**src/rtl/spi_pkg.sv**
```systemverilog
// Shared definitions for the SPI sample master: FSM state encoding,
// word widths, bit-counter sizing and the SPI mode-0 clock constants.
package spi_pkg;

  localparam int unsigned DATA_W    = 16;
  localparam int unsigned CMD_W     = 8;
  localparam int unsigned BIT_CNT_W = 5;

  // SPI mode 0: clock idles low, data sampled on the rising edge
  localparam logic CPOL = 1'b0;
  localparam logic CPHA = 1'b0;

  typedef enum logic [2:0] {
    IDLE,
    SETUP,
    CMD,
    DATA,
    HOLD,
    OUT
  } state_t;

  // Bit counter runs across command and data without clearing in between,
  // so its terminal values are cumulative: 7 ends the command, 23 the frame.
  localparam logic [BIT_CNT_W-1:0] LAST_CMD_BIT = BIT_CNT_W'(CMD_W - 1);
  localparam logic [BIT_CNT_W-1:0] LAST_BIT     = BIT_CNT_W'(CMD_W + DATA_W - 1);

  // States in which the half-period counter runs (chip select asserted)
  function automatic logic frame_active(input state_t s);
    return (s == SETUP) || (s == CMD) || (s == DATA) || (s == HOLD);
  endfunction

  // States in which SCK is allowed to toggle
  function automatic logic sck_active(input state_t s);
    return (s == CMD) || (s == DATA);
  endfunction

endpackage

```
**src/rtl/spi_clk_gen.sv**
```systemverilog
// SCK half-period timer. Counts CLK_DIV clk cycles while enabled and
// raises a one-cycle tick in the last cycle of each half-period. When
// toggling is allowed, the tick is qualified into sck_rise / sck_fall
// strobes according to the current registered SCK level.
module spi_clk_gen
  import spi_pkg::*;
#(
  parameter int unsigned CLK_DIV = 4
) (
  input  logic clk,
  input  logic rst,
  input  logic en,
  input  logic toggle_en,
  input  logic sck_level,
  output logic tick,
  output logic sck_rise,
  output logic sck_fall
);

  localparam logic [7:0] CNT_LAST = 8'(CLK_DIV - 1);

  logic [7:0] cnt;

  // Half-period counter: held at zero when disabled, wraps after CLK_DIV cycles
  always_ff @(posedge clk or posedge rst) begin
    if (rst) begin
      cnt <= '0;
    end else if (!en || (cnt == CNT_LAST)) begin
      cnt <= '0;
    end else begin
      cnt <= cnt + 8'd1;
    end
  end

  // Strobes announce the edge that the FSM will register on the next clk
  always_comb begin
    tick     = en && (cnt == CNT_LAST);
    sck_rise = tick && toggle_en && (sck_level == CPOL);
    sck_fall = tick && toggle_en && (sck_level != CPOL);
  end

endmodule

```
**src/rtl/spi_sample_master.sv**
```systemverilog
// SPI mode-0 master that reads one 16-bit sample per frame: it shifts
// CMD_BYTE out on MOSI, then shifts 16 bits in from MISO (MSB first) and
// presents them through a valid/ready output buffer.
// Optional feature: define SPI_AUTO_SAMPLE_EN to add an internal period
// counter that requests a frame every SAMPLE_PERIOD clk cycles.
module spi_sample_master
  import spi_pkg::*;
#(
  parameter int unsigned CLK_DIV       = 4,
  parameter logic [7:0]  CMD_BYTE      = 8'h80,
  parameter int unsigned SAMPLE_PERIOD = 1000
) (
  input  logic              clk,
  input  logic              rst,
  input  logic              start,
  output logic              busy,
  output logic [DATA_W-1:0] sample_data,
  output logic              sample_valid,
  input  logic              sample_ready,
  output logic              spi_sck,
  output logic              spi_cs_n,
  output logic              spi_mosi,
  input  logic              spi_miso
);

  if ((CLK_DIV < 1) || (CLK_DIV > 255)) begin : g_bad_clk_div
    $error("spi_sample_master: CLK_DIV must be in 1..255");
  end

  if (SAMPLE_PERIOD < 1) begin : g_bad_period
    $error("spi_sample_master: SAMPLE_PERIOD must be at least 1");
  end

  if ((CPOL != 1'b0) || (CPHA != 1'b0)) begin : g_bad_mode
    $error("spi_sample_master: only SPI mode 0 is implemented");
  end

  state_t               state;
  logic [BIT_CNT_W-1:0] bit_cnt;
  logic [CMD_W-1:0]     cmd_sr;
  logic [DATA_W-1:0]    data_sr;
  logic                 miso_meta;
  logic                 miso_sync;
  logic                 start_req;
  logic                 tick;
  logic                 sck_rise;
  logic                 sck_fall;

`ifdef SPI_AUTO_SAMPLE_EN
  localparam logic [31:0] PERIOD_LAST = 32'(SAMPLE_PERIOD - 1);

  logic [31:0] period_cnt;

  // Free-running sample period counter
  always_ff @(posedge clk or posedge rst) begin
    if (rst) begin
      period_cnt <= '0;
    end else if (period_cnt == PERIOD_LAST) begin
      period_cnt <= '0;
    end else begin
      period_cnt <= period_cnt + 32'd1;
    end
  end

  // Auto pulse fires when the counter is at zero, so the first one lands on
  // the first edge after reset; it obeys the same ignore rules as the port.
  always_comb begin
    start_req = start | (period_cnt == '0);
  end
`else
  // Frames are requested only through the start port
  always_comb begin
    start_req = start;
  end
`endif

  // Two-flop synchronizer on the asynchronous MISO input
  always_ff @(posedge clk or posedge rst) begin
    if (rst) begin
      miso_meta <= 1'b0;
      miso_sync <= 1'b0;
    end else begin
      miso_meta <= spi_miso;
      miso_sync <= miso_meta;
    end
  end

  spi_clk_gen #(
    .CLK_DIV(CLK_DIV)
  ) u_clk_gen (
    .clk      (clk),
    .rst      (rst),
    .en       (frame_active(state)),
    .toggle_en(sck_active(state)),
    .sck_level(spi_sck),
    .tick     (tick),
    .sck_rise (sck_rise),
    .sck_fall (sck_fall)
  );

  // Frame sequencer with registered SPI pins and output buffer
  always_ff @(posedge clk or posedge rst) begin
    if (rst) begin
      state        <= IDLE;
      bit_cnt      <= '0;
      cmd_sr       <= '0;
      data_sr      <= '0;
      busy         <= 1'b0;
      sample_data  <= '0;
      sample_valid <= 1'b0;
      spi_sck      <= CPOL;
      spi_cs_n     <= 1'b1;
      spi_mosi     <= 1'b0;
    end else begin
      if (sample_valid && sample_ready) begin
        sample_valid <= 1'b0;
      end

      case (state)
        IDLE: begin
          // sample_valid is the pre-handshake value, so a start coinciding
          // with the consumer's accept is dropped rather than queued
          if (start_req && !sample_valid) begin
            state    <= SETUP;
            busy     <= 1'b1;
            spi_cs_n <= 1'b0;
            spi_mosi <= CMD_BYTE[CMD_W-1];
            cmd_sr   <= CMD_BYTE;
            bit_cnt  <= '0;
            data_sr  <= '0;
          end
        end

        SETUP: begin
          if (tick) begin
            state <= CMD;
          end
        end

        CMD: begin
          if (sck_rise) begin
            spi_sck <= ~CPOL;
          end else if (sck_fall) begin
            spi_sck <= CPOL;
            bit_cnt <= bit_cnt + 1'b1;
            if (bit_cnt == LAST_CMD_BIT) begin
              state    <= DATA;
              spi_mosi <= 1'b0;
            end else begin
              spi_mosi <= cmd_sr[CMD_W-2];
              cmd_sr   <= {cmd_sr[CMD_W-2:0], 1'b0};
            end
          end
        end

        DATA: begin
          if (sck_rise) begin
            spi_sck <= ~CPOL;
            data_sr <= {data_sr[DATA_W-2:0], miso_sync};
          end else if (sck_fall) begin
            spi_sck <= CPOL;
            bit_cnt <= bit_cnt + 1'b1;
            if (bit_cnt == LAST_BIT) begin
              state <= HOLD;
            end
          end
        end

        HOLD: begin
          if (tick) begin
            state        <= OUT;
            spi_cs_n     <= 1'b1;
            busy         <= 1'b0;
            sample_valid <= 1'b1;
            sample_data  <= data_sr;
          end
        end

        OUT: begin
          state <= IDLE;
        end

        default: begin
          state <= IDLE;
        end
      endcase
    end
  end

endmodule

```
**config.mk**
```make
export PLATFORM = asap7
export DESIGN_NAME = spi_sample_master
export DESIGN_NICKNAME = d
export VERILOG_FILES = /design/src/rtl/spi_pkg.sv /design/src/rtl/spi_clk_gen.sv /design/src/rtl/spi_sample_master.sv
export SDC_FILE = /design/constraint.sdc
export NUM_CORES = 1
export LEC_CHECK = 0
export BUFFER_PORTS_ARGS = -buffer_cell BUFx2_ASAP7_75t_R
export CELL_PAD_IN_SITES_DETAIL_PLACEMENT = 0
export CELL_PAD_IN_SITES_GLOBAL_PLACEMENT = 1
export CORE_MARGIN = 1
export CORE_UTILIZATION = 40
export CORNER = TC
export DETAILED_ROUTE_END_ITERATION = 7
export PLACE_DENSITY = 0.81
export SLEW_MARGIN = 20
export SYNTH_ARGS = -nofsm -noshare
export SYNTH_HDL_FRONTEND = slang
export SYNTH_SLANG_ARGS = --single-unit
export TNS_END_PERCENT = 20
```
**constraint.sdc**
```tcl
# times in ps, capacitances in fF
create_clock -name clk -period 430 [get_ports clk]
set_clock_uncertainty 10 [all_clocks]
set_input_delay 86 -clock clk [delete_from_list [all_inputs] [get_ports clk]]
set_output_delay 86 -clock clk [all_outputs]
set_load 1 [all_outputs]
```
# Word-level counts from Yosys, hierarchy flattened
# Index checks and enable logic that the tools add are counted.
# Widths: inputs -> output; s select.
[word_totals] romBits=0 inputBits=5 ram_bits=0 latchBits=0 n_memories=0 output_inout_bits=21 reg_bits=62 elab_cells=102
[classes] div_mod_pow=0 order_cmp=0 n_bitwise=1 n_eq_ne=20 n_addsub=2 n_mul=0 reduce_logical=28 n_shift=0 mux=38
[ops] cell="$mux 16" n=2
[ops] cell="$pmux 16 s2" n=1
[ops] cell="$mux 7" n=4
[ops] cell="$mux 3" n=9
[ops] cell="$ne 2x2->1 const B" n=10
[ops] cell="$mux 5" n=3
[ops] cell="$pmux 3 s5" n=1
[ops] cell="$pmux 7 s2" n=1
[ops] cell="$mux 1" n=12
[ops] cell="$pmux 5 s2" n=1
[ops] cell="$reduce_bool 2->1" n=5
[ops] cell="$reduce_and 9->1" n=1
[ops] cell="$add 8x1->8 const B" n=1
[ops] cell="$eq 8x2->1 const B" n=1
[ops] cell="$mux 8" n=1
[ops] cell="$reduce_and 4->1" n=2
[ops] cell="$eq 3x2->1 const B" n=2
[ops] cell="$logic_and 1x1->1" n=6
[ops] cell="$ne 2x1->1 const B" n=3
[ops] cell="$pmux 1 s2" n=3
[ops] cell="$reduce_and 3->1" n=2
[ops] cell="$add 5x1->5 const B" n=1
[ops] cell="$eq 5x3->1 const B" n=1
[ops] cell="$eq 5x5->1 const B" n=1
[ops] cell="9 further kinds" n=15

# Longest topological paths before layout
# Gate-level depths: netlist (run 1).
[depth] depth_word=10 depth_mapped=8 depth_no_buf=6

# Cells and area by module
# Synthesis (run 1) repeated with hierarchy kept, for this count alone.
[hier_totals] cells_unflattened=251 area_unflattened_um2=38.302
[by_module_without_submodules] mod="spi_sample_master" seq_area_each_um2=17.817 cells_each=209 area_each_um2=31.828 instances=1
[by_module_without_submodules] mod="spi_clk_gen" seq_area_each_um2=3.033 cells_each=42 area_each_um2=6.474 instances=1

# Worst setup path before layout (run 1)
# OpenSTA, ideal clock, no wires.
[synth_path] path_kind="reg-to-reg" start="reg u_clk_gen.cnt[6]" end="reg data_sr[13]" synth_period_minus_slack_ps=308.9 t_required_ps=391.4 path_buffers=1 path_stages_with_launch=8 setup_ps=28.6 arrival_ps=270.3 slack_ps=121.1 cell_sequence="DFFASRHQNx1 -> AND4x1 -> AND5x2 -> NAND2x2 -> OA21x2 -> BUFx6f -> OR3x1 -> OAI21x1"
[synth_via] elab_chain_len=6
[synth_lines] element="start, declared" line_no="spi_clk_gen.sv:22" rtl="logic [7:0] cnt;"
[synth_lines] element="start signal, assigned" line_no="spi_clk_gen.sv:31" rtl="cnt <= cnt + 8'd1;"
[synth_lines] element="$eq 8x2->1" line_no="spi_clk_gen.sv:37" rtl="tick = en && (cnt == CNT_LAST);"
[synth_lines] element="$logic_and 1x1->1" line_no="spi_clk_gen.sv:37"
[synth_lines] element="$logic_and 1x1->1 (2 in a row)" line_no="spi_clk_gen.sv:38" rtl="sck_rise = tick && toggle_en && (sck_level == CPOL);"
[synth_lines] element="$ne 2x2->1 (no source line)"
[synth_lines] element="$reduce_and 3->1 (no source line)"
[synth_lines] element="end signal, assigned" line_no="spi_sample_master.sv:159" rtl="data_sr <= {data_sr[DATA_W-2:0], miso_sync};"
[synth_lines] element="end, declared" line_no="spi_sample_master.sv:41" rtl="logic [DATA_W-1:0] data_sr;"
# No other way between the ends.
# A chain may end at the register's enable or synchronous reset.

# Final worst setup path (run 1)
[layout_path] start="reg state[0]" end="reg data_sr[3]"
[layout_via] elab_chain_len=9 elab_cells_between_ends=17 classes_between="eq/ne (6); mux (1); reduce/logical (10)"
[layout_lines] element="start, declared" line_no="spi_sample_master.sv:38" rtl="state_t state;"
[layout_lines] element="start signal, assigned" line_no="spi_sample_master.sv:104" rtl="state <= IDLE;"
[layout_lines] element="start signal, assigned" line_no="spi_sample_master.sv:124" rtl="state <= SETUP;"
[layout_lines] element="start signal, assigned" line_no="spi_sample_master.sv:136" rtl="state <= CMD;"
[layout_lines] element="$eq 3x1->1 / $eq 3x2->1 (equally long branches)" line_no="spi_pkg.sv:29, spi_pkg.sv:34"
[layout_lines] element="$logic_or 1x1->1 (3 in a row)" line_no="spi_pkg.sv:29" rtl="return (s == SETUP) || (s == CMD) || (s == DATA) || (s == HOLD);"
[layout_lines] element="$logic_and 1x1->1" line_no="spi_clk_gen.sv:37"
[layout_lines] element="$logic_and 1x1->1 (2 in a row)" line_no="spi_clk_gen.sv:38"
[layout_lines] element="$ne 2x2->1 (no source line)"
[layout_lines] element="$reduce_and 3->1 (no source line)"
# Several ways; a longest one is shown, not always the timed one.

==> results.md, run 1 <==
* Net switching component of the power at 0.0539 mW
* Status: complete, no violations
* Clock root cell: BUFx2_ASAP7_75t_R
* Syn avg cell area at between 0.15 and 0.2 um2
* CP max-delay cell: DFFASRHQNx1_ASAP7_75t_R
* Transition time at the pin with the least slew margin at 172 ps
* PwrDens at ~3900 nW/um2
* Path type of the worst min-delay path: primary input to register
* Top cells by area, synth: DFFASRHQNx1_ASAP7_75t_R 55%, OAI21x1_ASAP7_75t_R 6.2%, OA21x2_ASAP7_75t_R 5.7%
* Sequential fraction of the synthesis area at 55.3%
* Syn Std Cell Area at 37.7 um2
* Max Buffers Root-to-Sink at 2
* CP max FO at 16
* Number of H-tree levels at 2
* Highest attainable clock frequency at between 3 and 4 GHz
* Clock insertion delay at the later pin of the skew report at roughly 58 ps
* Clock Sinks at 55
* Drt via density at between 5 and 6
* Data arrival time of the critical path at ~360 ps
* Total routing usage reported by global routing at under 10%
* Detailed placement HPWL at just under 400 um
* Yosys warnings at 1
* Number of buffers added for setup after CTS at 0
* Asr flop ratio synth at between 90% and 100%
* Internal Power at approximately 0.12 mW
* Critical Path End Type: register
* Most common flop cell mapped by yosys: DFFASRHQNx1_ASAP7_75t_R
* Post-layout util at a little under half
* Detailed-router iteration count before antenna repair at 2
* Delay of the slowest cell on the worst path at 102 ps
* Horizontal extent of the die at ~12 um
* # diodes at 0
* M3 wire len at 271 um
* Post-DR wirelength/cell at about 1.4 um
* Placer's final routability congestion estimate at about 0.5
* Clock-pin slew reported for the worst setup and hold paths after clock tree synthesis at between 40 and 50 ps
* Final Max Tran Viols at 0
* Input/output buffers at 25
* Buffering stage count on the worst path with inverters included at 1
* I/O pin count at 26
* Fraction of layout cells with a size suffix above 1 at between 20% and 30%
* Top cells by count, synth: 55 x DFFASRHQNx1_ASAP7_75t_R, 34 x INVx1_ASAP7_75t_R, 23 x OR3x1_ASAP7_75t_R
* Post-synthesis sequential element count at 55
* Filler-free cell count of the finished design at between 300 and 400
* Final period util at 76.4%
* Number of nets in the finished design at between 300 and 400
* Leading cell type by number of instances after synthesis: DFFASRHQNx1_ASAP7_75t_R
* Drt first-iter violations at between 60 and 70
* Gate count after technology mapping at 241
* Highest ir drop seen on vdd at ~1400 uV
* Critical-path cell list: AND3x1 > INVx1 > OR3x1 > OA21x2 > OR3x1 > OAI21x1
* Reg-to-reg slack, setup at about 100 ps
* Category of the worst setup path launch point: register
* Initial Utilization at 41.3%
* Pleak at ~34 nW
* Worst path most repeated cell: OR3x1_ASAP7_75t_R
* Combinational fraction of design power at under 10%
* Largest net degree at the start of global routing at 35
* Share of Yosys cell area claimed by the top area cell type at between 50% and 60%
* Post-route DRC at 0
* Detailed-routed wire length on M4 at between 40 and 50 um
* Number of clock buffers inserted by TritonCTS at 5
* Number of fillers in the final layout at 482
* Routed via count at roughly 2.3k
* Cell count after placement at ~380
* Area of the die at 137 um2
* Top cell family by delay on the critical path: simple AND/OR/NAND/NOR gates
* Post-cts sizing count at 0
* Setup violations, final at 0
* Maximum capacitance violations at 0
* Wire length of the first global-routing pass at ~960 um
* Setup TNS Final at 0 ps
* Cell accounting for the most synthesized area: DFFASRHQNx1_ASAP7_75t_R
* Cts-stage hold buffer count at 0
* Share of power burned in registers at about three fifths
* Sw frac at a little under a third
* Post-detailed-routing wire length at between 500 and 600 um
* Die Y at 11.7 um
* CP Class: register to register
* Antenna violation net count after detailed routing at 0
* Row count at 35
* Overall overflow remaining after global route at 0
* TritonCTS clock tree: built
* Clock period minus worst slack at ~330 ps
* Detailed-routing wirelength on M2 at 223 um
* Core Box Area at 91.3 um2
* Hold Violations, Final at 0
* Slew HR at a little under half
* Part of the power in the clock network at a little over a third
* Synthesis-to-finish area growth at 16.2%
* Required time reported for the critical path endpoint at 458 ps
* RSZ-0062 raised after global routing: false
* Unique cell type count in the Yosys netlist at 28
* Vias in the first global route at between 2k and 2.5k
per-layer routing:
layer	up-vias	track usage [%]	share of wire (%)
M4	17	1.82	7.4
M2	1286	12.3	40
M6	0	0	0
M5	0	1.31	2.4
M3	92	10.4	49
M1	888	-	-
M7	-	0	0
power groups by stage:
stage | registers [mW] | clock network (mW) | logic [mW]
6_report | 0.101 | 0.0613 | 0.00762
5_1_grt | 0.101 | 0.0666 | 0.00844
4_1_cts | 0.101 | 0.0628 | 0.00760
3_5_place_dp | 0.105 | 0 | 0.00760
3_3_place_gp | 0.105 | 0 | 0.00762
2_1_floorplan | 0.105 | 0 | 0.00586
area by class of cell:
| cell class | instances | area (um2) | share of cell area, % |
|---|---|---|---|
| Timing Repair Buffer | 26 | 1.97 | 4.50 |
| Tap cell | 70 | 2.04 | 4.66 |
| Clock buffer | 5 | 0.365 | 0.833 |
| Multi-Input combinational cell | 142 | 14.5 | 33.1 |
| Inverter | 34 | 1.50 | 3.43 |
| Tie cell | 55 | 2.41 | 5.49 |
| Sequential cell | 55 | 20.8 | 47.6 |
| Clock inverter | 2 | 0.160 | 0.366 |
through the flow:
step	worst slack (ps)	hold slack (ps)	power, mW	area (um2)
3_3_place_gp	115	37.3	0.113	43.3
3_5_place_dp	112	37.2	0.113	43.3
5_1_grt	92.7	4.45	0.176	43.8
2_1_floorplan	121	36.6	0.111	40.1
6_report	101	8.42	0.170	43.8
4_1_cts	104	7.23	0.171	43.8
worst register-to-register path: stages (launching register included):
cell,delay (ps)
DFFASRHQNx1_ASAP7_75t_R,102
AND3x1_ASAP7_75t_R,42
INVx1_ASAP7_75t_R,13
OR3x1_ASAP7_75t_R,45
OA21x2_ASAP7_75t_R,44
OR3x1_ASAP7_75t_R,42
OAI21x1_ASAP7_75t_R,9
cells in the final DEF (no fill, tap or decap):
cell and instances:
INVx2_ASAP7_75t_R 1, AND5x1_ASAP7_75t_R 1, AND3x1_ASAP7_75t_R 12, DFFASRHQNx1_ASAP7_75t_R 55, OA21x2_ASAP7_75t_R 21, OA222x2_ASAP7_75t_R 1
AO21x2_ASAP7_75t_R 2, OR3x1_ASAP7_75t_R 23, AND3x4_ASAP7_75t_R 1, NOR2x1_ASAP7_75t_R 3, AND4x1_ASAP7_75t_R 2, AOI21x1_ASAP7_75t_R 4
XNOR2x2_ASAP7_75t_R 3, AO21x1_ASAP7_75t_R 7, OA211x2_ASAP7_75t_R 2, XOR2x2_ASAP7_75t_R 3, OR4x1_ASAP7_75t_R 1, OAI21x1_ASAP7_75t_R 20
INVx4_ASAP7_75t_R 1, INVx1_ASAP7_75t_R 33, INVx3_ASAP7_75t_R 1, TIEHIx1_ASAP7_75t_R 55, BUFx2_ASAP7_75t_R 30, BUFx6f_ASAP7_75t_R 1
NAND2x1_ASAP7_75t_R 22, AND2x2_ASAP7_75t_R 9, NAND2x2_ASAP7_75t_R 1, OR2x2_ASAP7_75t_R 3, AND5x2_ASAP7_75t_R 1
cells by family (layout without fill, tap and decap cells):
logic type,after synthesis,after routing,share of synthesized area [%]
xor gates and xnor gates,6,6,2.55
DFF,55,55,55.3
AOI/OAI and AO/OA,57,57,16.4
other,1,55,0.116
and+or+nand+nor,79,79,19.5
buffers and inverters,43,67,6.11
sequential cells by signal (all words and copies together), names as in the netlist, 3 cells and up:
signal	count
data_sr	16
sample_data	16
u_clk_gen.cnt	8
bit_cnt	5
state	3
path summary, 6_finish.rpt:
check,start,end,depth (start not counted)
max,state[0]$_DFFE_PP0P_,data_sr[3]$_DFFE_PP0P_,6
min,spi_miso,miso_meta$_DFF_PP0_,1
max reg2reg,state[0]$_DFFE_PP0P_,data_sr[3]$_DFFE_PP0P_,6
min reg2reg,miso_meta$_DFF_PP0_,miso_sync$_DFF_PP0_,1
max in group asynchronous,rst,data_sr[0]$_DFFE_PP0P_,3
min in group asynchronous,rst,u_clk_gen.cnt[4]$_DFF_PP0_,2
Note: power is estimated with default switching activity, not from simulation.
==> run 2, diff against run 1 <==
PLACE_DENSITY = 0.84   (was 0.81)
clock period = 269 ps   (was 430 ps; I/O delays follow)
==> results.md, run 2 (synthesis gave the netlist of run 1 again) <==
* Clock Sinks at 55
* TritonCTS clock tree: built
* Detailed placement HPWL at roughly 450 um
* Final Max Tran Viols at 0
* PnR worst setup slack at -14.1 ps
* Data arrival time of the critical path at between 300 and 400 ps
* Hold Violations, Final at 0
* Wire length of the first global-routing pass at approximately 1100 um
* Highest ir drop seen on vdd at between 2000 and 2500 uV
* Required time reported for the critical path endpoint at just over 300 ps
* Net switching component of the power at 0.0950 mW
* Slew HR at around three quarters
* Post-layout util at between 50 and 60%
* Post-Layout Inst Area at 49.1 um2
* Top cell family by delay on the critical path: simple AND/OR/NAND/NOR gates
* RSZ-0062 raised after global routing: true
* Registers with the most flip-flops: data_sr x16, sample_data x16, u_clk_gen.cnt x8
* Final period util at 105%
* Area of combinational cells with multiple inputs at between 15 and 20 um2
* Delay of the slowest cell on the worst path at between 70 and 80 ps
* Worst Setup Slack post-DPL at -12.3 ps
* Die Y at between 10 and 15 um
* R2R depth at 6
* I/O pin count at 26
* CP Class: register to register
* Combinational fraction of design power at 4.6%
* Reg-to-reg slack, setup at -14 ps
* Largest net degree at the start of global routing at 33
* Post-detailed-routing wire length at 621 um
* Antenna violation net count after detailed routing at 0
* Detailed-router iteration count before antenna repair at 2
* Share of power burned in registers at between 50% and 60%
* # diodes at 0
* Highest-count cells in the layout ignoring fill and taps: 55 x DFFASRHQNx1_ASAP7_75t_R, 55 x TIEHIx1_ASAP7_75t_R, 35 x BUFx2_ASAP7_75t_R
* Row count at 35
* Critical-path cell list: AND4x1 > AND3x4 > AND5x2 > OA222x2 > AND2x4 > AO21x2
* CP max-delay cell: DFFASRHQNx1_ASAP7_75t_R
* Drt first-iter violations at 32
* Cell count after placement at around 420
* Reg2reg start: u_clk_gen.cnt[3]$_DFF_PP0_
* Max Buffers Root-to-Sink at 2
* Path type of the worst min-delay path: primary input to async pin
* Core Box Area at roughly 91 um2
* Number of fillers in the final layout at between 400 and 500
* Clock insertion delay at the later pin of the skew report at slightly above 60 ps
* Sw frac at between 30% and 40%
* Placer's final routability congestion estimate at slightly above 0.5
* Total routing usage reported by global routing at under 10%
* Critical Path End Type: register
* Vias in the first global route at about 2.4k
* PwrDens at slightly above 6000 nW/um2
* Clock period minus worst slack at 283 ps
* Worst r2r dst: state[1]$_DFFE_PP0P_
* Post-DR wirelength/cell at 1.43 um
* Violations in the final reports: setup timing
* Internal Power at ~0.20 mW
* Number of H-tree levels at 2
* Pleak at ~45 nW
* Number of clock buffers inserted by TritonCTS at 5
* Maximum capacitance violations at 0
* Transition time at the pin with the least slew margin at between 70 and 80 ps
* Status: finished, violations left
* Routed via count at 2536
* Area of the die at about 140 um2
* Initial Utilization at 41.3%
* Total power after layout at between 0.2 and 0.3 mW
* Part of the power in the clock network at 41.4%
* Filler-free cell count of the finished design at ~440
* Horizontal extent of the die at about 12 um
* Buffering stage count on the worst path with inverters included at 0
* Post-route DRC at 0
* Synthesis-to-finish area growth at 30.4%
* Highest attainable clock frequency at between 3 and 4 GHz
* Drt via density at between 5 and 6
* Overall overflow remaining after global route at 0
* Setup violations, final at 23
* Input/output buffers at 25
* CP max FO at 3
* Clock-pin slew reported for the worst setup and hold paths after clock tree synthesis at about 52 ps
* Category of the worst setup path launch point: register
* Register cell area after layout at 20.8 um2
* Fraction of layout cells with a size suffix above 1 at between 30% and 40%
* Clock root cell: BUFx2_ASAP7_75t_R
* Number of nets in the finished design at roughly 370
* Area after detailed placement at around 46 um2
## run 2: how the worst max path moves through the flow
stage	slack (ps)	start	end	cells after the start
floorplan	-32	u_clk_gen.cnt[6]$_DFF_PP0_	data_sr[13]$_DFFE_PP0P_	7
global placement	-10	u_clk_gen.cnt[3]$_DFF_PP0_	state[1]$_DFFE_PP0P_	7
detailed placement	-12	u_clk_gen.cnt[3]$_DFF_PP0_	state[1]$_DFFE_PP0P_	7
CTS	-17	u_clk_gen.cnt[3]$_DFF_PP0_	state[1]$_DFFE_PP0P_	6
global route	-19	u_clk_gen.cnt[3]$_DFF_PP0_	state[0]$_DFFE_PP0P_	6
finish	-14	u_clk_gen.cnt[3]$_DFF_PP0_	state[1]$_DFFE_PP0P_	6
## run 2: layer usage
metal,global-route usage (%),vias to the layer above,wire length (um)
M1,-,981,-
M2,13.5,1431,243
M3,11.7,103,316
M4,1.73,21,43
M5,1.67,0,17
M6,0,0,0
M7,0,-,0
## run 2: cell type report
cell class,instances,area share (%)
sequential,55,42.4
multi-input combinational,143,30.8
timing repair buffer,70,12.6
tie,55,4.90
tap,70,4.15
inverter,34,3.09
clock buffer,6,1.16
clock inverter,2,0.861
## run 2: timing repair
action	4_1_cts	5_1_grt
endpoints found under the setup margin	33	37
pin swaps	22	23
hold endpoints to repair	15	0
gates resized for setup	3	11
hold buffers	5	0
setup buffers	0	6
cloned	1	0
## run 2: power groups by stage
stage                     Clock (mW)  Combinational, mW  Sequential (mW)
final                          0.124             0.0139            0.162
after global routing           0.132             0.0154            0.162
after CTS                      0.125             0.0137            0.162
after detailed placement           0             0.0125            0.168
after global placement             0             0.0125            0.168
after floorplan                    0            0.00935            0.168
## run 2: per-stage QoR
step,setup TNS [ps],hold slack [ps]
after floorplan,-444,33.4
after global placement,-139,37.3
after detailed placement,-202,37.3
after CTS,-151,3.69
after global routing,-261,3.62
final,-153,3.96
## run 2: worst register-to-register path, stage delays in order (launching register included)
cell,delay [ps]
DFFASRHQNx1_ASAP7_75t_R,71
AND4x1_ASAP7_75t_R,42
AND3x4_ASAP7_75t_R,31
AND5x2_ASAP7_75t_R,35
OA222x2_ASAP7_75t_R,39
AND2x4_ASAP7_75t_R,22
AO21x2_ASAP7_75t_R,19
